The PDK used here is IHP SG13G2 with a modified .lib file: the timing, capacitance and power values were changed, while the .lef, .gds and wire RC files are unchanged. All results below are for the modified .lib, and differ from what the original PDK gives.

<file path="src/rtl/cond_pkg.sv">
// Shared definitions for the condition-gating stage: condition encodings,
// NZCV bit positions and FlagW bit meanings.
package cond_pkg;

    // Condition field encodings (Instr[31:28])
    localparam logic [3:0] COND_EQ = 4'b0000;
    localparam logic [3:0] COND_NE = 4'b0001;
    localparam logic [3:0] COND_CS = 4'b0010;
    localparam logic [3:0] COND_CC = 4'b0011;
    localparam logic [3:0] COND_MI = 4'b0100;
    localparam logic [3:0] COND_PL = 4'b0101;
    localparam logic [3:0] COND_VS = 4'b0110;
    localparam logic [3:0] COND_VC = 4'b0111;
    localparam logic [3:0] COND_HI = 4'b1000;
    localparam logic [3:0] COND_LS = 4'b1001;
    localparam logic [3:0] COND_GE = 4'b1010;
    localparam logic [3:0] COND_LT = 4'b1011;
    localparam logic [3:0] COND_GT = 4'b1100;
    localparam logic [3:0] COND_LE = 4'b1101;
    localparam logic [3:0] COND_AL = 4'b1110;
    localparam logic [3:0] COND_NV = 4'b1111;

    // Bit positions within {N,Z,C,V}
    localparam int unsigned FLAG_N = 3;
    localparam int unsigned FLAG_Z = 2;
    localparam int unsigned FLAG_C = 1;
    localparam int unsigned FLAG_V = 0;

    // FlagW bit meanings
    localparam int unsigned FW_NZ = 1;  // write N and Z
    localparam int unsigned FW_CV = 0;  // write C and V

endpackage

</file>
<file path="src/rtl/cond_eval.sv">
// Combinational condition evaluator: (Cond, NZCV) -> condition pass.
// NV_IS_AL selects whether encoding 1111 always or never executes.
module cond_eval
    import cond_pkg::*;
#(
    parameter bit NV_IS_AL = 1'b1
) (
    input  logic [3:0] i_cond,
    input  logic [3:0] i_flags,
    output logic       o_cond_ex
);

    logic w_n;
    logic w_z;
    logic w_c;
    logic w_v;

    assign w_n = i_flags[FLAG_N];
    assign w_z = i_flags[FLAG_Z];
    assign w_c = i_flags[FLAG_C];
    assign w_v = i_flags[FLAG_V];

    // Decode the condition field against the supplied flags
    always_comb begin
        o_cond_ex = 1'b0;
        case (i_cond)
            COND_EQ: o_cond_ex = w_z;
            COND_NE: o_cond_ex = !w_z;
            COND_CS: o_cond_ex = w_c;
            COND_CC: o_cond_ex = !w_c;
            COND_MI: o_cond_ex = w_n;
            COND_PL: o_cond_ex = !w_n;
            COND_VS: o_cond_ex = w_v;
            COND_VC: o_cond_ex = !w_v;
            COND_HI: o_cond_ex = w_c && !w_z;
            COND_LS: o_cond_ex = !w_c || w_z;
            COND_GE: o_cond_ex = (w_n == w_v);
            COND_LT: o_cond_ex = (w_n != w_v);
            COND_GT: o_cond_ex = !w_z && (w_n == w_v);
            COND_LE: o_cond_ex = w_z || (w_n != w_v);
            COND_AL: o_cond_ex = 1'b1;
            COND_NV: o_cond_ex = NV_IS_AL;
            default: o_cond_ex = 1'b0;
        endcase
    end

endmodule

</file>
<file path="src/rtl/cond_gate_unit.sv">
// Condition-gating stage: holds NZCV, registers the condition-pass bit and
// qualifies the decoder's raw write strobes with it.
// Optional feature: COND_STICKY_Q_EN adds a sticky overflow (Q) register.
module cond_gate_unit
    import cond_pkg::*;
#(
    parameter logic [3:0] RESET_FLAGS = 4'b0000,
    parameter bit         NV_IS_AL    = 1'b1
) (
    input  logic       clk,
    input  logic       reset,
    input  logic [3:0] Cond,
    input  logic [3:0] ALUFlags,
    input  logic [1:0] FlagW,
    input  logic       PCS,
    input  logic       NextPC,
    input  logic       RegW,
    input  logic       MemW,
    input  logic       RegWHi,
    input  logic       QClr,
    output logic       PCWrite,
    output logic       RegWrite,
    output logic       MemWrite,
    output logic       RegWriteHi,
    output logic [3:0] Flags,
    output logic       CondExR,
    output logic       QFlag
);

    logic [3:0] r_flags;
    logic       r_cond_ex;
    logic       w_cond_ex;

    // Condition is judged on the registered flags, never on this cycle's ALU result
    cond_eval #(
        .NV_IS_AL(NV_IS_AL)
    ) u_cond_eval (
        .i_cond   (Cond),
        .i_flags  (r_flags),
        .o_cond_ex(w_cond_ex)
    );

    // Flag and condition-pass registers; flag writes gated by the registered pass bit
    always_ff @(posedge clk or negedge reset) begin
        if (!reset) begin
            r_flags   <= RESET_FLAGS;
            r_cond_ex <= 1'b0;
        end else begin
            r_cond_ex <= w_cond_ex;
            if (FlagW[FW_NZ] && r_cond_ex) begin
                r_flags[FLAG_N] <= ALUFlags[FLAG_N];
                r_flags[FLAG_Z] <= ALUFlags[FLAG_Z];
            end
            if (FlagW[FW_CV] && r_cond_ex) begin
                r_flags[FLAG_C] <= ALUFlags[FLAG_C];
                r_flags[FLAG_V] <= ALUFlags[FLAG_V];
            end
        end
    end

`ifdef COND_STICKY_Q_EN
    logic r_q;

    // Sticky overflow: a qualified V write sets it, QClr clears it, set wins
    always_ff @(posedge clk or negedge reset) begin
        if (!reset) begin
            r_q <= 1'b0;
        end else if (FlagW[FW_CV] && r_cond_ex && ALUFlags[FLAG_V]) begin
            r_q <= 1'b1;
        end else if (QClr) begin
            r_q <= 1'b0;
        end
    end

    assign QFlag = r_q;
`else
    logic w_qclr_unused;

    assign w_qclr_unused = QClr;
    assign QFlag         = 1'b0;
`endif

    // Zero-latency strobe qualification; NextPC fetch is never suppressed
    always_comb begin
        PCWrite    = (PCS && r_cond_ex) || NextPC;
        RegWrite   = RegW && r_cond_ex;
        MemWrite   = MemW && r_cond_ex;
        RegWriteHi = RegWHi && r_cond_ex;
    end

    assign Flags   = r_flags;
    assign CondExR = r_cond_ex;

endmodule

</file>
<file path="config.mk">
export PLATFORM = ihp-sg13g2
export DESIGN_NAME = cond_gate_unit
export DESIGN_NICKNAME = d
export VERILOG_FILES = /design/src/rtl/cond_pkg.sv /design/src/rtl/cond_eval.sv /design/src/rtl/cond_gate_unit.sv
export SDC_FILE = /design/constraint.sdc
export NUM_CORES = 1
export LEC_CHECK = 0
export ABC_AREA = 1
export BUFFER_PORTS_ARGS = -buffer_cell sg13g2_buf_2
export CORE_AREA = 18 18 81 84
export CTS_BUF_LIST = sg13g2_buf_4 sg13g2_buf_8
export CTS_CLUSTER_DIAMETER = 200
export DETAILED_ROUTE_END_ITERATION = 8
export DIE_AREA = 0 0 99 102
export GPL_TIMING_DRIVEN = 0
export LIB_FILES = /design/modified/sg13g2_stdcell_typ_1p20V_25C.lib
export SYNTH_ARGS = -nofsm -noshare
export SYNTH_HDL_FRONTEND = slang
export SYNTH_SLANG_ARGS = --single-unit
export TNS_END_PERCENT = 5
</file>
<file path="constraint.sdc">
create_clock -name clk -period 1.55 [get_ports clk]
set_clock_uncertainty 0.2 [all_clocks]
set_input_delay 0.31 -clock clk [delete_from_list [all_inputs] [get_ports clk]]
set_output_delay 0.31 -clock clk [all_outputs]
set_load 0.03 [all_outputs]
</file>
<file path="ihp-sg13g2_excerpts/config.mk">
# Some lines of ihp-sg13g2/config.mk
# The design's config.mk overrides what is set with ?=.
export DONT_USE_CELLS += \
sg13g2_lgcp_1 \
sg13g2_sighold \
sg13g2_slgcp_1 \
sg13g2_dfrbp_2
export IO_PLACER_V ?= Metal2
export IO_PLACER_H ?= Metal3
export CORE_MARGIN ?= 17.5
export PLACE_DENSITY ?= 0.65
export MIN_ROUTING_LAYER    ?= Metal2
export MAX_ROUTING_LAYER    ?= Metal5
</file>
<file path="ihp-sg13g2_excerpts/tech.lef">
# Some lines of ihp-sg13g2/lef/sg13g2_tech.lef
LAYER Metal2
  TYPE ROUTING ;
  DIRECTION VERTICAL ;
  PITCH 0.48 ;
  WIDTH 0.20 ;
END Metal2
LAYER Metal3
  TYPE ROUTING ;
  DIRECTION HORIZONTAL ;
  PITCH 0.42 ;
  WIDTH 0.20 ;
END Metal3
LAYER Metal4
  TYPE ROUTING ;
  DIRECTION VERTICAL ;
  PITCH 0.48 ;
  WIDTH 0.20 ;
END Metal4
LAYER Metal5
  TYPE ROUTING ;
  DIRECTION HORIZONTAL ;
  PITCH 0.42 ;
  WIDTH 0.20 ;
END Metal5
# Some lines of ihp-sg13g2/lef/sg13g2_stdcell.lef
SITE CoreSite
  CLASS CORE ;
  SIZE 0.48 BY 3.78 ;
END CoreSite
</file>
<file path="ihp-sg13g2_excerpts/setRC.tcl">
# Some lines of ihp-sg13g2/setRC.tcl
# Resistance in kohm and capacitance in pF, per um of wire. Final timing uses extracted values instead.
set_layer_rc -layer Metal2 -resistance 2.53519E-03 -capacitance 1.69121E-04
set_layer_rc -layer Metal3 -resistance 1.54329E-03 -capacitance 1.82832E-04
set_layer_rc -layer Metal4 -resistance 6.31424E-04 -capacitance 1.66454E-04
set_layer_rc -layer Metal5 -resistance 6.84051E-04 -capacitance 8.57431E-05
set_wire_rc -signal -resistance 2.07259E-03 -capacitance 1.73072E-04
set_wire_rc -clock -resistance 2.48603E-03 -capacitance 1.44812E-04
</file>
<file path="ihp-sg13g2_excerpts/modified/cells.lib">
/* modified .lib: these are not the original PDK's values */
/* Excerpt of the modified library that the flow read. It holds, for a selection of cell families,
   the type with the most instances after synthesis (run 1). It also covers part of the worst setup
   path after layout (run 1). Some of that path's arcs have their delay table, with only the index
   points near the path's slews and loads. Where several tables fit an arc's edges, the slowest sets
   its delay; tables that set no delay on this path are left out. The other tables are samples, cut
   to their first index points. Everything else is left out. */
/* /design/modified/sg13g2_stdcell_typ_1p20V_25C.lib (modified) */
library (sg13g2_stdcell_typ_1p20V_25C) {
  delay_model : table_lookup;
  capacitive_load_unit (1,pf);
  leakage_power_unit : "1pW";
  time_unit : "1ns";
  voltage_unit : "1V";
  nom_voltage : 1.2;
  power_lut_template (POWER_7x7ds1) {
    variable_1 : input_transition_time;
    variable_2 : total_output_net_capacitance;
  }
  lu_table_template (TIMING_DELAY_7x7ds1) {
    variable_1 : input_net_transition;
    variable_2 : total_output_net_capacitance;
  }
  power_lut_template (passive_POWER_7x1ds1) {
    variable_1 : input_transition_time;
  }
  cell (sg13g2_a21o_1) {
    area : 12.7008;
    cell_leakage_power : 194.704;
    pin (X) {
      direction : "output";
      function : "((A1*A2)+B1)";
      timing () {
        related_pin : "A1";
        timing_sense : positive_unate;
        timing_type : combinational;
        when : "!B1";
        cell_rise (TIMING_DELAY_7x7ds1) {
          index_1 ("0.0966, 0.174, 0.3294");
          index_2 ("0.001, 0.0234");
          values ( \
            "0.21229, 0.341175", \
            "0.258562, 0.389491", \
            "0.326717, 0.460136" \
          );
        }
      }
    }
    pin (A1) {
      direction : "input";
      capacitance : 0.00263605;
    }
    pin (A2) {
      direction : "input";
      capacitance : 0.00272312;
    }
    pin (B1) {
      direction : "input";
      capacitance : 0.00255268;
    }
  }
  cell (sg13g2_buf_1) {
    area : 7.2576;
    cell_leakage_power : 63.9839;
    pin (X) {
      direction : "output";
      function : "A";
    }
    pin (A) {
      direction : "input";
      capacitance : 0.00262553;
    }
  }
  cell (sg13g2_buf_2) {
    area : 9.072;
    pin (X) {
      direction : "output";
      function : "A";
      timing () {
        related_pin : "A";
        timing_sense : positive_unate;
        timing_type : combinational;
        cell_rise (TIMING_DELAY_7x7ds1) {
          index_1 ("0.0186, 0.0966");
          index_2 ("0.001, 0.0468");
          values ( \
            "0.0986802, 0.222116", \
            "0.164575, 0.289912" \
          );
        }
      }
    }
    pin (A) {
      direction : "input";
      capacitance : 0.00303834;
    }
  }
  cell (sg13g2_dfrbpq_1) {
    area : 48.9888;
    cell_leakage_power : 398.202;
    pin (Q) {
      direction : "output";
      function : "IQ";
    }
    pin (CLK) {
      direction : "input";
      capacitance : 0.00315744;
      internal_power () {
        rise_power (passive_POWER_7x1ds1) {
          index_1 ("0.0186, 0.0966, 0.174");
          values ( \
            "0.00773276, 0.00746235, 0.00748083" \
          );
        }
      }
    }
    pin (D) {
      direction : "input";
      capacitance : 0.00161837;
    }
    pin (RESET_B) {
      direction : "input";
      capacitance : 0.00579879;
    }
    ff (IQ,IQN) {
      clear : "RESET_B'";
      clocked_on : "CLK";
      next_state : "D";
    }
  }
  cell (sg13g2_dfrbpq_2) {
    area : 50.8032;
    pin (Q) {
      direction : "output";
      function : "IQ";
      timing () {
        related_pin : "CLK";
        timing_sense : non_unate;
        timing_type : rising_edge;
        cell_rise (TIMING_DELAY_7x7ds1) {
          index_1 ("0.0186, 0.0966");
          index_2 ("0.001, 0.0468");
          values ( \
            "0.323234, 0.461743", \
            "0.395704, 0.534195" \
          );
        }
      }
    }
    pin (CLK) {
      direction : "input";
      capacitance : 0.00316813;
    }
    pin (D) {
      direction : "input";
      capacitance : 0.00162254;
    }
    pin (RESET_B) {
      direction : "input";
      capacitance : 0.00584902;
    }
    ff (IQ,IQN) {
      clear : "RESET_B'";
      clocked_on : "CLK";
      next_state : "D";
    }
  }
  cell (sg13g2_inv_1) {
    area : 5.4432;
    cell_leakage_power : 48.5125;
    pin (Y) {
      direction : "output";
      function : "!(A)";
      timing () {
        related_pin : "A";
        timing_sense : negative_unate;
        timing_type : combinational;
        cell_rise (TIMING_DELAY_7x7ds1) {
          index_1 ("0.0186, 0.0966");
          index_2 ("0.001, 0.0234, 0.039");
          values ( \
            "0.0269398, 0.111215, 0.167859", \
            "0.0521818, 0.166866, 0.225768" \
          );
        }
      }
    }
    pin (A) {
      direction : "input";
      capacitance : 0.00246601;
    }
  }
  cell (sg13g2_mux2_1) {
    area : 18.144;
    cell_leakage_power : 288.217;
    pin (X) {
      direction : "output";
      function : "(!S*A0)+(S*A1)";
      timing () {
        related_pin : "A0";
        timing_sense : positive_unate;
        timing_type : combinational;
        cell_rise (TIMING_DELAY_7x7ds1) {
          index_1 ("0.0186, 0.0966, 0.174");
          index_2 ("0.001, 0.0234, 0.039");
          values ( \
            "0.0863164, 0.163473, 0.211971", \
            "0.125117, 0.202637, 0.251241", \
            "0.151521, 0.230016, 0.278776" \
          );
        }
      }
      internal_power () {
        related_pin : "S";
        rise_power (POWER_7x7ds1) {
          index_1 ("0.0186, 0.0966");
          index_2 ("0.001, 0.0234");
          values ( \
            "0.00934907, 0.00974109", \
            "0.00925499, 0.00962713" \
          );
        }
      }
    }
    pin (A0) {
      direction : "input";
      capacitance : 0.00314202;
    }
    pin (A1) {
      direction : "input";
      capacitance : 0.00325961;
    }
    pin (S) {
      direction : "input";
      capacitance : 0.00570685;
    }
  }
  cell (sg13g2_nand2_1) {
    area : 7.2576;
    cell_leakage_power : 84.4954;
    pin (Y) {
      direction : "output";
      function : "!(A*B)";
      timing () {
        related_pin : "A";
        timing_sense : negative_unate;
        timing_type : combinational;
        cell_rise (TIMING_DELAY_7x7ds1) {
          index_1 ("0.0186, 0.0966");
          index_2 ("0.001, 0.0234");
          values ( \
            "0.0313508, 0.119867", \
            "0.0603137, 0.178728" \
          );
        }
      }
      internal_power () {
        related_pin : "B";
        rise_power (POWER_7x7ds1) {
          index_1 ("0.0186, 0.0966");
          index_2 ("0.001, 0.0234");
          values ( \
            "0.00218669, 0.00235208", \
            "0.00201568, 0.00219948" \
          );
        }
      }
    }
    pin (A) {
      direction : "input";
      capacitance : 0.00305909;
    }
    pin (B) {
      direction : "input";
      capacitance : 0.00315681;
    }
  }
  cell (sg13g2_nor3_1) {
    area : 9.072;
    cell_leakage_power : 59.903;
    pin (Y) {
      direction : "output";
      function : "!(A+B+C)";
      timing () {
        related_pin : "A";
        timing_sense : negative_unate;
        timing_type : combinational;
        cell_rise (TIMING_DELAY_7x7ds1) {
          index_1 ("0.0186, 0.0966, 0.174");
          index_2 ("0.001, 0.0234");
          values ( \
            "0.112847, 0.405135", \
            "0.15044, 0.445386", \
            "0.17327, 0.477284" \
          );
        }
      }
    }
    pin (A) {
      direction : "input";
      capacitance : 0.00264966;
    }
    pin (B) {
      direction : "input";
      capacitance : 0.00265959;
    }
    pin (C) {
      direction : "input";
      capacitance : 0.00255091;
    }
  }
  cell (sg13g2_tielo) {
    area : 7.2576;
    cell_leakage_power : 60.7404;
    pin (L_LO) {
      direction : "output";
      function : "0";
    }
  }
  cell (sg13g2_xnor2_1) {
    area : 14.5152;
    cell_leakage_power : 239.563;
    pin (Y) {
      direction : "output";
      function : "!(A^B)";
      timing () {
        related_pin : "A";
        timing_sense : non_unate;
        timing_type : combinational;
        cell_rise (TIMING_DELAY_7x7ds1) {
          index_1 ("0.0186, 0.0966, 0.174");
          index_2 ("0.001, 0.0234");
          values ( \
            "0.0636434, 0.218106", \
            "0.0958672, 0.255742", \
            "0.115885, 0.288249" \
          );
        }
      }
    }
    pin (A) {
      direction : "input";
      capacitance : 0.00640884;
    }
    pin (B) {
      direction : "input";
      capacitance : 0.00580067;
    }
  }
}
</file>
The following results are with the modified .lib, not the original.
# Yosys cells after proc, flatten, opt, wreduce, memory -nomap -nowiden
# Cells that the tools add are included.
[op_classes]
eq_ne = 17
n_mux = 1
reduce_logical = 17
[ops]
columns = ["operator", "count"]
rows = [
  ["4-bit equality test (second input constant)", 8],
  ["4-bit by 3-bit equality test with 1-bit output (second input constant)", 4],
  ["1-bit case mux with 15 select lines", 1],
  ["4-bit by 2-bit equality test with 1-bit output (second input constant)", 2],
  ["1-bit logical AND", 8],
  ["4-bit by 1-bit equality test with 1-bit output (second input constant)", 1],
  ["1-bit logical NOT", 4],
  ["4-bit logical NOT", 1],
  ["1-bit logical OR", 3],
  ["2-bit OR reduction", 1],
  ["1-bit equality test", 1],
  ["1-bit inequality test", 1],
]
[word_totals]
reg_bits = 5
in_bits = 18
out_inout_bits = 10
wordCells = 38

# Longest topological paths before layout
# Gate-level depths: netlist (run 1).
[depth]
word_depth = 3
mapped_depth = 8
depth_no_buf = 8

# By module
# From an unflattened synthesis (run 1), not the netlist that was laid out.
[hier_totals]
hier_cells = 62
area_unflattened_um2 = 709.4
[by_module_without_submodules]
columns = ["mod", "instances", "cells_each", "area_per_inst_um2", "seq_area_each_um2"]
rows = [
  ["cond_gate_unit", 1, 29, 430.0, 244.9],
  ["cond_eval", 1, 33, 279.4, 0.0],
]

# Worst setup path before layout (run 1)
# OpenSTA, ideal clock, no wires.
[synth_path]
path_kind = "flip-flop to flip-flop"
start = "register r_flags[3] (netlist: Flags[3])"
end = "register r_cond_ex (netlist: CondExR)"
setup_time_ns = 0.240
arrival_ns = 1.219
required_time_ns = 1.110
slack_ns = -0.109
stages_incl_launch_ff = 7
path_buffers = 0
period_less_slack_ns = 1.659
path_cell_list = "dfrbpq_1 -> xor2_1 -> nand2_2 -> nand3_1 -> nand2_2 -> nor2_2 -> nand2_2"
[synth_between]
elab_chain_cells = 3
word_cells_on_any_way = 6
classes_between = "eq/ne (2); mux (1); reduce/logical (3)"
[synth_lines]
columns = ["element", "line_no", "text"]
rows = [
  ["from (decl)", "cond_gate_unit.sv:30", "logic [3:0] r_flags;"],
  ["from (signal, indexed assignment)", "cond_gate_unit.sv:51", "r_flags[FLAG_N] <= ALUFlags[FLAG_N];"],
  ["from (signal, indexed assignment)", "cond_gate_unit.sv:52", "r_flags[FLAG_Z] <= ALUFlags[FLAG_Z];"],
  ["from (signal, indexed assignment)", "cond_gate_unit.sv:55", "r_flags[FLAG_C] <= ALUFlags[FLAG_C];"],
  ["1-bit equality test or 1-bit inequality test (tied branches)", "--", ""],
  ["1-bit logical AND or 1-bit logical OR (tied branches)", "cond_eval.sv:39, cond_eval.sv:40", ""],
  ["1-bit case mux with 15 select lines *", "cond_eval.sv:26", "case (i_cond)"],
  ["named net u_cond_eval.o_cond_ex", "cond_eval.sv:10", "output logic o_cond_ex"],
  ["to (signal assigned)", "cond_gate_unit.sv:49", "r_cond_ex <= w_cond_ex;"],
  ["to (decl)", "cond_gate_unit.sv:31", "logic r_cond_ex;"],
]
# The timed path passes the listed nets; every way through them passes the cells marked *.
# A chain may end at the register's enable or synchronous reset.

# Worst setup path in the final report (run 1)
[layout_path]
start = "register r_cond_ex (netlist: CondExR)"
end = "output PCWrite"
[layout_between]
elab_chain_cells = 2
[layout_lines]
columns = ["element", "line_no", "text"]
rows = [
  ["1-bit logical AND", "cond_gate_unit.sv:85", "PCWrite = (PCS && r_cond_ex) || NextPC;"],
  ["1-bit logical OR", "cond_gate_unit.sv:85", ""],
  ["to (decl)", "cond_gate_unit.sv:21", "output logic PCWrite,"],
]
# Every way passes these cells.

# Use of the excerpt's cells after synthesis (run 1)
[synth_cells_by_type]
columns = ["lib_cell", "count", "total_area_um2"]
rows = [
  ["nand2_1", 13, 94.3],
  ["dfrbpq_1", 5, 244.9],
  ["inv_1", 5, 27.2],
  ["nor3_1", 3, 27.2],
  ["mux2_1", 2, 36.3],
  ["xnor2_1", 1, 14.5],
  ["a21o_1", 1, 12.7],
  ["buf_1", 1, 7.3],
  ["tielo", 1, 7.3],
  ["other types (10)", 22, 223.2],
  ["total", 54, 694.9],
]

# Slew, load and delay along the final worst setup path (run 1)
# Loads are pin plus wire capacitance. Wire resistance can move a delay away from a plain table lookup.
[layout_launch]
path_kind = "flip-flop to output port"
launch_clock_arrival_ns = 0.2950
[layout_path_arcs]
columns = ["lib_cell", "arc", "edges", "input_wire_delay_ns", "input_slew_ns", "output_load_pF", "arc_delay_ns", "t_out_ns"]
rows = [
  ["dfrbpq_2", "CLK->Q", "rise->rise", 0.0000, 0.0527, 0.0231, 0.4215, 0.7165],
  ["a21o_1", "A1->X", "rise->rise", 0.0003, 0.1131, 0.0037, 0.2380, 0.9547],
  ["buf_2", "A->X", "rise->rise", 0.0000, 0.0593, 0.0331, 0.2199, 1.1747],
]
[layout_capture]
arrival_ns = 1.1752
required_time_ns = 1.0400
slack_ns = -0.1352

The following results are with the modified .lib, not the original.
==> results of run 1 <==
[critical path, cell delays in order (launching register included)]
cell,delay [ns]
dfrbpq_2,0.42
a21o_1,0.24
buf_2,0.22
[cells in the final DEF (no fill, tap or decap)]
cell type  Yosys  layout
buf_1          1       2
a21o_1         1       1
inv_1          5       3
dfrbpq_1       5       1
nand3_1        6       6
mux2_1         2       2
buf_2          0      21
buf_4          0       3
mux2_2         1       1
inv_2          2       5
xor2_1         1       1
a21oi_1        1       1
nand2_1       13      13
buf_8          0       4
dfrbpq_2       0       4
inv_4          1       1
nor2_2         1       1
nor3_1         3       3
tielo          1       1
nand2_2        6       6
nor2b_1        1       1
xnor2_1        1       1
nor2_1         2       2
[layer usage]
metal	routed length, µm	up-vias
Metal5	0	-
Metal4	0	0
Metal3	724	0
Metal1	-	233
Metal2	961	151
[power by group]
| part | internal (mW) | switching (mW) | total (mW) |
|---|---|---|---|
| clock | 0.0576 | 0.0340 | 0.0917 |
| combinational | 0.107 | 0.136 | 0.243 |
| sequential | 0.164 | 0.0300 | 0.194 |
[state kept, by name, indices dropped and copies added (netlist names)]
signal	count
CondExR	1
Flags	4
[kinds of logic after synthesis]
group | synth area share
buffers and inverters | 0.0862
muxes | 0.0809
other | 0.0104
and+or+nand+nor | 0.397
AOI/OAI and AO/OA | 0.0313
DFF | 0.352
xor gates and xnor gates | 0.0418
[final cells by class]
cell class	instances	area, µm²	area share
Tie cell	1	7.26	0.00692
Timing Repair Buffer	26	292	0.279
Sequential cell	5	252	0.240
Clock inverter	1	5.44	0.00519
Clock buffer	3	43.5	0.0415
Inverter	8	58.1	0.0554
Multi-Input combinational cell	39	383	0.365
Buffer	1	7.26	0.00692
[metrics by stage]
| step | hold WS (ns) | std cells | TNS [ns] |
|---|---|---|---|
| global placement | 0.368 | 79 | -0.0209 |
| global route | 0.0798 | 84 | -0.548 |
| finish | 0.0927 | 84 | -0.139 |
| CTS | 0.0884 | 84 | -0.171 |
| detailed placement | 0.365 | 79 | -0.00128 |
| floorplan | 0.292 | 54 | -0.0176 |
[final timing paths]
kind                        startpoint        to  slack, ns  cells after the start
setup reg to reg              Flags[0]   CondExR       0.01                      6
hold reg to reg               Flags[1]  Flags[1]       0.39                      1
max in group asynchronous        reset  Flags[1]       0.87                      1
setup / recovery               CondExR   PCWrite      -0.14                      2
hold / removal             ALUFlags[1]  Flags[1]       0.09                      2
min in group asynchronous        reset  Flags[0]       0.24                      1
[what timing repair did]
action / 4_1_cts / 5_1_grt
resized for setup: 7 / 1
setup buffers: 1 / 0
pin swaps: 1 / 0
cloned: 0 / 0
hold buffers: 0 / 0
setup endpoints to repair: 6 / 7
==> out/metrics.cfg, run 1 <==
[run_status]
outcome = finished, violations left
violations = setup timing

[worst_setup_path]
worstSetupPathType = reg2out
worst-path-max-fanout = 6
cp-end-kind = primary output
crit_arrival_ns = 1.18
required_ns = 1.04
crit_path_start_kind = flip-flop

[drt]
dr.pass1.iters = 4
antenna_left = 0
drtIter0Drc = 36
detail_route.wl_per_cell_um = 20.1
drc = 0
vias = 384
wl_um = 1690
vias_per_cell = 4.57

[floorplan]
die_y_um = 102
die_w_um = 99
start_util = 0.173
io_pins = 28
die_area_um2 = 10100
tapCellCount = 0
core-area_um2 = 4010
fp-row-count = 17

[timing]
slew_headroom = 0.927
slew_viol_final = 0
drv_fanout = 0
setup_viol = 2
hold_viol_final = 0
worstMarginPinSlew_ns = 0.182
fin_crit_sh = 1.09
setup_ws_ns = -0.135
min_period_ns = 1.69
rsz0062_at_grt = true
fmax_ghz = 0.593

[clock_tree]
cts.sink_count = 5
htree_levels = 1
clk_latency_ns = 0.30
clockRootBuffer = buf_4
cts_tree = built
cts-buffers-inserted = 3
path_clk_slew_ns = 0.05
cts_buffer_depth = 2

[global_route]
grt_use_metal3 = 0.0405
top_usage_layer = Metal2
gr-usage-metal2 = 0.0649
gr-total-overflow = 0
grt_util_metal4 = 0
grt_pass1_wl_um = 2690
antenna_found_initial = 0
grt_pass1_vias = 427
grt_max_degree = 7
grtUsageTotal = 0.0258

[logic_synthesis]
netlist_area_um2 = 695
yosysUniqueCellTypes = 19
synth_common_cells = nand2_1 (13), nand2_2 (6), nand3_1 (6)
synth_top_area_cell = dfrbpq_1
synth_area_per_cell_um2 = 12.9
yosysMostFrequentCell = nand2_1
synth-seq-area-share = 0.352
synth_top_area_share = 0.352
synth-seq-cells = 5
syn_nets = 72
synth-main-ff-cell = dfrbpq_1
ys_warn_count = 1
synthTopCellsByArea = dfrbpq_1 (35%), nand2_1 (14%), nand2_2 (9.4%)
synthCells = 54

[placement]
pre_cts_ws_ns = -0.00128
dpl-instance-area_um2 = 927
numPortBuffers = 25
gp_congestion = 0.516
post-dp-hpwl_um = 1540

[cells_and_area]
postLayoutCellArea_um2 = 1050
utilization = 0.262
nets = 103
syn_to_final_growth_pct = 50.9
layout-drive-gt1-share = 0.548
fill_cells = 292
diodes = 0

[pwr]
powerDensity_nw_per_um2 = 504
p_leak_nw = 195
ir_drop_mv = 5.14
power_mw = 0.528

[flow_run]
drv_cap = 0

[hold_path]
worstHoldPathType = in2reg

Power figures use the tool's default switching activity.
==> run 2, diff against run 1 <==
- ABC_AREA: 1 -> not set
The following results are with the modified .lib, not the original.
==> run 2 against run 1 <==
The flow still finishes with violations (setup timing). Global-route usage down 0.15 points. Clock power grew 2%. Worst hold slack got worse by 0.0043 ns. Non-clock buffer count up 1. Core utilization down 0.90 points. Register-to-register slack worse by 0.04 ns. Via count shrank 14%. Synthesized cell count fell by 28%.
==> out/metrics.cfg, run 2 <==
[clock_tree]
cts_buffer_depth = 2
clk_latency_ns = 0.30
htree_levels = 1
clockRootBuffer = buf_4
cts.sink_count = 5
cts-buffers-inserted = 3
postCtsHoldBufs = 0
cts_tree = built
path_clk_slew_ns = 0.05

[logic_synthesis]
ys_warn_count = 1
synth-main-ff-cell = dfrbpq_1
yosysUniqueCellTypes = 20
synthCells = 39
synth_common_cells = dfrbpq_1 (5), mux2_1 (5), nor2_1 (4)
synth_area_per_cell_um2 = 16.2
synth_top_area_cell = dfrbpq_1
syn_nets = 57
synthTopCellsByArea = dfrbpq_1 (39%), mux2_1 (14%), mux2_2 (6.3%)
synth-seq-area-share = 0.387
synth_top_area_share = 0.387
netlist_area_um2 = 633
synth-seq-cells = 5

[timing]
setup_viol = 8
hold_viol_final = 0
setup_ws_ns = -0.139
fin_crit_sh = 1.09
slew_headroom = 0.941
drv_fanout = 0
worstMarginPinSlew_ns = 0.147
slew_viol_final = 0
rsz0062_at_grt = true
min_period_ns = 1.69
fin_tns_setup_ns = -0.369
fmax_ghz = 0.592

[floorplan]
io_pins = 28
tapCellCount = 0
fp-row-count = 17
core-area_um2 = 4010
die_w_um = 99
die_area_um2 = 10100
die_y_um = 102
start_util = 0.158

[cells_and_area]
diodes = 0
multi_input_area_um2 = 363
layoutNonFillerInstCount = 70
seqCellArea_um2 = 254
nets = 89
syn_to_final_growth_pct = 59.9
largest_reg_flops = 4
fill_cells = 284
layout_common_cells = buf_2 (21), dfrbpq_2 (5), mux2_1 (5), buf_8 (5)
layout-drive-gt1-share = 0.557
layout_commonest_cell = buf_2

[placement]
dp_cells = 64
post-dp-hpwl_um = 1430
numPortBuffers = 25
pre_cts_ws_ns = -0.0889
gp_congestion = 0.527

[worst_setup_path]
r2r_slack_ns = -0.03
cp-end-kind = primary output
worstSetupPathType = reg2out
critPathMaxStageDelay_ns = 0.42
cp_slowest_cell = dfrbpq_2
required_ns = 1.04
crit_arrival_ns = 1.18
worst-path-max-fanout = 5
crit_chain = a21o_1 > buf_8
crit_path_start_kind = flip-flop

[pwr]
p_leak_nw = 199
ir_drop_mv = 4.16
powerDensity_nw_per_um2 = 609
power_mw = 0.617

[drt]
antenna_left = 0
drtIter0Drc = 35
detail_route.wl_per_cell_um = 23.6
dr.pass1.iters = 2
vias_per_cell = 4.71
drc = 0
wl_um = 1650
vias = 330

[global_route]
grt_pass1_wl_um = 2480
antenna_found_initial = 0
gr-total-overflow = 0
grt_pass1_vias = 384
grt_max_degree = 7
grtUsageTotal = 0.0243

[run_status]
outcome = finished, violations left
violations = setup timing

[flow_run]
drv_cap = 0

[hold_path]
worstHoldPathType = in2reg

==> run 2: changes by cell type after synthesis, moves of 3 or more <==
cell     before  now
mux2_1        2    5
and2_1        0    3
nand2_2       6    0
nand3_1       6    1
nand2_1      13    3
==> run 2: cells by family (layout without fill, tap and decap cells) <==
family / after synthesis / after routing / synth area share
and+or+nand+nor: 16 / 16 / 0.238
muxes: 7 / 7 / 0.206
DFF: 5 / 5 / 0.387
buffers and inverters: 4 / 35 / 0.0373
AOI/OAI and AO/OA: 3 / 3 / 0.0515
xor gates and xnor gates: 3 / 3 / 0.0688
other: 1 / 1 / 0.0115
==> run 2: critical path: cells and delay by family (launching register included) <==
| kind | cells | cell delay, ns |
|---|---|---|
| buffers and inverters | 1 | 0.19 |
| DFF | 1 | 0.42 |
| AOI/OAI and AO/OA | 1 | 0.27 |
==> run 2: report_power, final <==
group / internal, mW / total [mW] / switching [mW]
logic: 0.156 / 0.311 / 0.155
registers: 0.175 / 0.212 / 0.0375
clock network: 0.0576 / 0.0935 / 0.0358
total: 0.388 / 0.617 / 0.228
==> run 2: final timing paths <==
kind,startpoint,to,depth (start not counted)
max in group asynchronous,reset,Flags[3],1
worst max-delay path,CondExR,PCWrite,2
worst max register to register,CondExR,Flags[1],4
worst min-delay path,ALUFlags[0],Flags[0],2
worst min register to register,Flags[1],Flags[1],1
min in group asynchronous,reset,CondExR,1
==> run 2: metrics by stage <==
step | utilization | cell area (µm²) | hold WS (ns)
2_1_floorplan | - | 640 | 0.292
3_3_place_gp | 0.216 | 867 | 0.362
3_5_place_dp | 0.216 | 867 | 0.368
4_1_cts | 0.243 | 976 | 0.0834
5_1_grt | 0.252 | 1010 | 0.0702
6_report | 0.252 | 1010 | 0.0884
==> run 2: per-layer routing <==
layer	wire [µm]	global-route usage
Metal2	902	0.0559
Metal3	742	0.0424
Metal5	0	0
Metal4	4	0
==> run 2: timing repair <==
action                                  in CTS  in global routing
setup buffers                                2                  0
resized for setup                            4                  5
pin swaps                                    0                  1
endpoints found under the setup margin       6                 11
==> run 2: cell type report <==
type                            count  area share
Sequential cell                     5       0.251
Clock inverter                      1     0.00538
Inverter                            3      0.0161
Buffer                              1     0.00717
Timing Repair Buffer               27       0.312
Tie cell                            1     0.00717
Clock buffer                        3      0.0430
Multi-Input combinational cell     29       0.358
==> run 3, diff against run 2 <==
==> constraint.sdc (replaced) <==
create_clock -name clk -period 1.7 [get_ports clk]
set_clock_uncertainty 0.2 [all_clocks]
set_input_delay 0.425 -clock clk [delete_from_list [all_inputs] [get_ports clk]]
set_output_delay 0.425 -clock clk [all_outputs]
set_load 0.03 [all_outputs]
The following results are with the modified .lib, not the original.
==> run 3 against run 2 <==
The flow still finishes with violations (setup timing). Sequential share of layout area shrank 0.70 points. Non-clock buffer count unchanged. Count of clock-buffer cells in the layout unchanged. Register-to-register slack improved by 0.08 ns. Clock power shrank 9.0%. Die area unchanged. Global-route usage down 0.14 points.
==> out/metrics.cfg, run 3 (synthesis results as in run 2) <==
[run_status]
outcome = finished, violations left
violations = setup timing

[worst_setup_path]
crit_chain = a21o_1 > buf_8
critPathMaxStageDelay_ns = 0.42
r2r_start = Flags[2]
cp-startpoint = CondExR
crit_path_start_kind = flip-flop
required_ns = 1.07
worst-path-max-fanout = 5
worstSetupPathType = reg2out
r2r_slack_ns = 0.05
cp_slowest_cell = dfrbpq_2
worstReg2RegEnd = CondExR
cp-end-kind = primary output
crit_arrival_ns = 1.19
r2r_cells = 4

[clock_tree]
path_clk_slew_ns = 0.06
htree_levels = 1
clockRootBuffer = buf_4
cts_buffer_depth = 2
clk_latency_ns = 0.30
cts-buffers-inserted = 3
cts_tree = built
cts.sink_count = 5

[cells_and_area]
layout_commonest_cell = buf_2
layoutNonFillerInstCount = 70
layout-drive-gt1-share = 0.514
syn_to_final_growth_pct = 63.3
layout_common_cells = buf_2 (19), buf_8 (7), mux2_1 (5)
utilization = 0.258
nets = 89
largest_reg_flops = 4
diodes = 0
postLayoutCellArea_um2 = 1030

[timing]
drv_fanout = 0
worstMarginPinSlew_ns = 0.244
rsz0062_at_grt = true
fin_tns_setup_ns = -0.155
hold_viol_final = 0
slew_headroom = 0.903
fmax_ghz = 0.550
setup_ws_ns = -0.119
min_period_ns = 1.82
slew_viol_final = 0
setup_viol = 2
fin_crit_sh = 1.07

[pwr]
powerDensity_nw_per_um2 = 565
p_leak_nw = 197
ir_drop_mv = 2.21

[global_route]
grt_pass1_vias = 362
grt_pass1_wl_um = 2430
antenna_found_initial = 0
gr-total-overflow = 0
grt_util_metal4 = 0
grtUsageTotal = 0.0229
grt_use_metal3 = 0.0364
gr-usage-metal2 = 0.0574
top_usage_layer = Metal2
grt_max_degree = 7

[drt]
antenna_left = 0
wl_metal4_um = 6
vias = 351
wl_um = 1600
detail_route.wl_per_cell_um = 22.9
metal3_length_um = 624
vias_per_cell = 5.01
wl_metal2_um = 971
drtIter0Drc = 9
dr.pass1.iters = 3
drc = 0

[floorplan]
die_w_um = 99
die_y_um = 102
fp-row-count = 17
core-area_um2 = 4010
start_util = 0.158
io_pins = 28
die_area_um2 = 10100
tapCellCount = 0

[flow_run]
drv_cap = 0

[hold_path]
hold_path_depth = 2
worstHoldPathType = in2reg
hp-start = ALUFlags[1]
hold_path_end = Flags[1]

[placement]
dp_cells = 64
numPortBuffers = 25
post-dp-hpwl_um = 1370
dpl-instance-area_um2 = 864
gp_congestion = 0.507
pre_cts_ws_ns = -0.0648

[run 3: cell count changes in the layout (fill, tap and decap cells not counted)]
cell / before / now
buf_2: 21 / 19
and2_1: 2 / 3
nand2_2: 1 / 0
nand2_1: 2 / 3
buf_8: 5 / 7
and2_2: 1 / 0
dfrbpq_2: 5 / 4
dfrbpq_1: 0 / 1
[run 3: report_power, final]
group,switching [mW],internal (mW)
logic,0.140,0.161
registers,0.0406,0.158
clock network,0.0324,0.0525
total,0.213,0.371
[run 3: worst max path at each step]
stage / slack (ns) / cells after the start / endpoint
2_1_floorplan: 0.02 / 1 / PCWrite
3_3_place_gp: -0.06 / 5 / CondExR
3_5_place_dp: -0.06 / 5 / CondExR
4_1_cts: -0.11 / 2 / PCWrite
5_1_grt: -0.17 / 2 / PCWrite
6_report: -0.12 / 2 / PCWrite
[run 3: area by class of cell]
cell class              instances  area, µm²
fillers                       286       2980
multi-input cells              29        357
repair buffers                 27        345
flip-flops and latches          5        252
clock buffers                   3       43.5
inverters                       3       16.3
plain buffers                   1       7.26
tie cells                       1       7.26
clock inverters                 1       5.44
[run 3: timing repair]
action / in CTS / in global routing
setup buffers: 2 / 0
gates resized for setup: 6 / 4
pin swaps: 0 / 2
setup endpoints to repair: 6 / 12
hold buffers: 0 / 0
cloned: 0 / 0
[run 3: worst max-delay path: cells and delay by family, from the launching register on]
kind | cells | cell delay, ns
flip-flops | 1 | 0.42
buffers and inverters | 1 | 0.20
AO/OA/AOI/OAI | 1 | 0.28
[run 3: through the flow]
| step | hold WS [ns] | power [mW] |
|---|---|---|
| after floorplan | 0.407 | 0.352 |
| after global placement | 0.379 | 0.428 |
| after detailed placement | 0.393 | 0.432 |
| after CTS | 0.202 | 0.570 |
| after global routing | 0.203 | 0.622 |
| final | 0.207 | 0.584 |
[run 3: routing by layer]
| layer | share of wire | up-vias |
|---|---|---|
| Metal2 | 0.61 | 154 |
| Metal4 | 0.0037 | 0 |
| Metal3 | 0.39 | 2 |
| Metal1 | - | 195 |
| Metal5 | 0 | - |
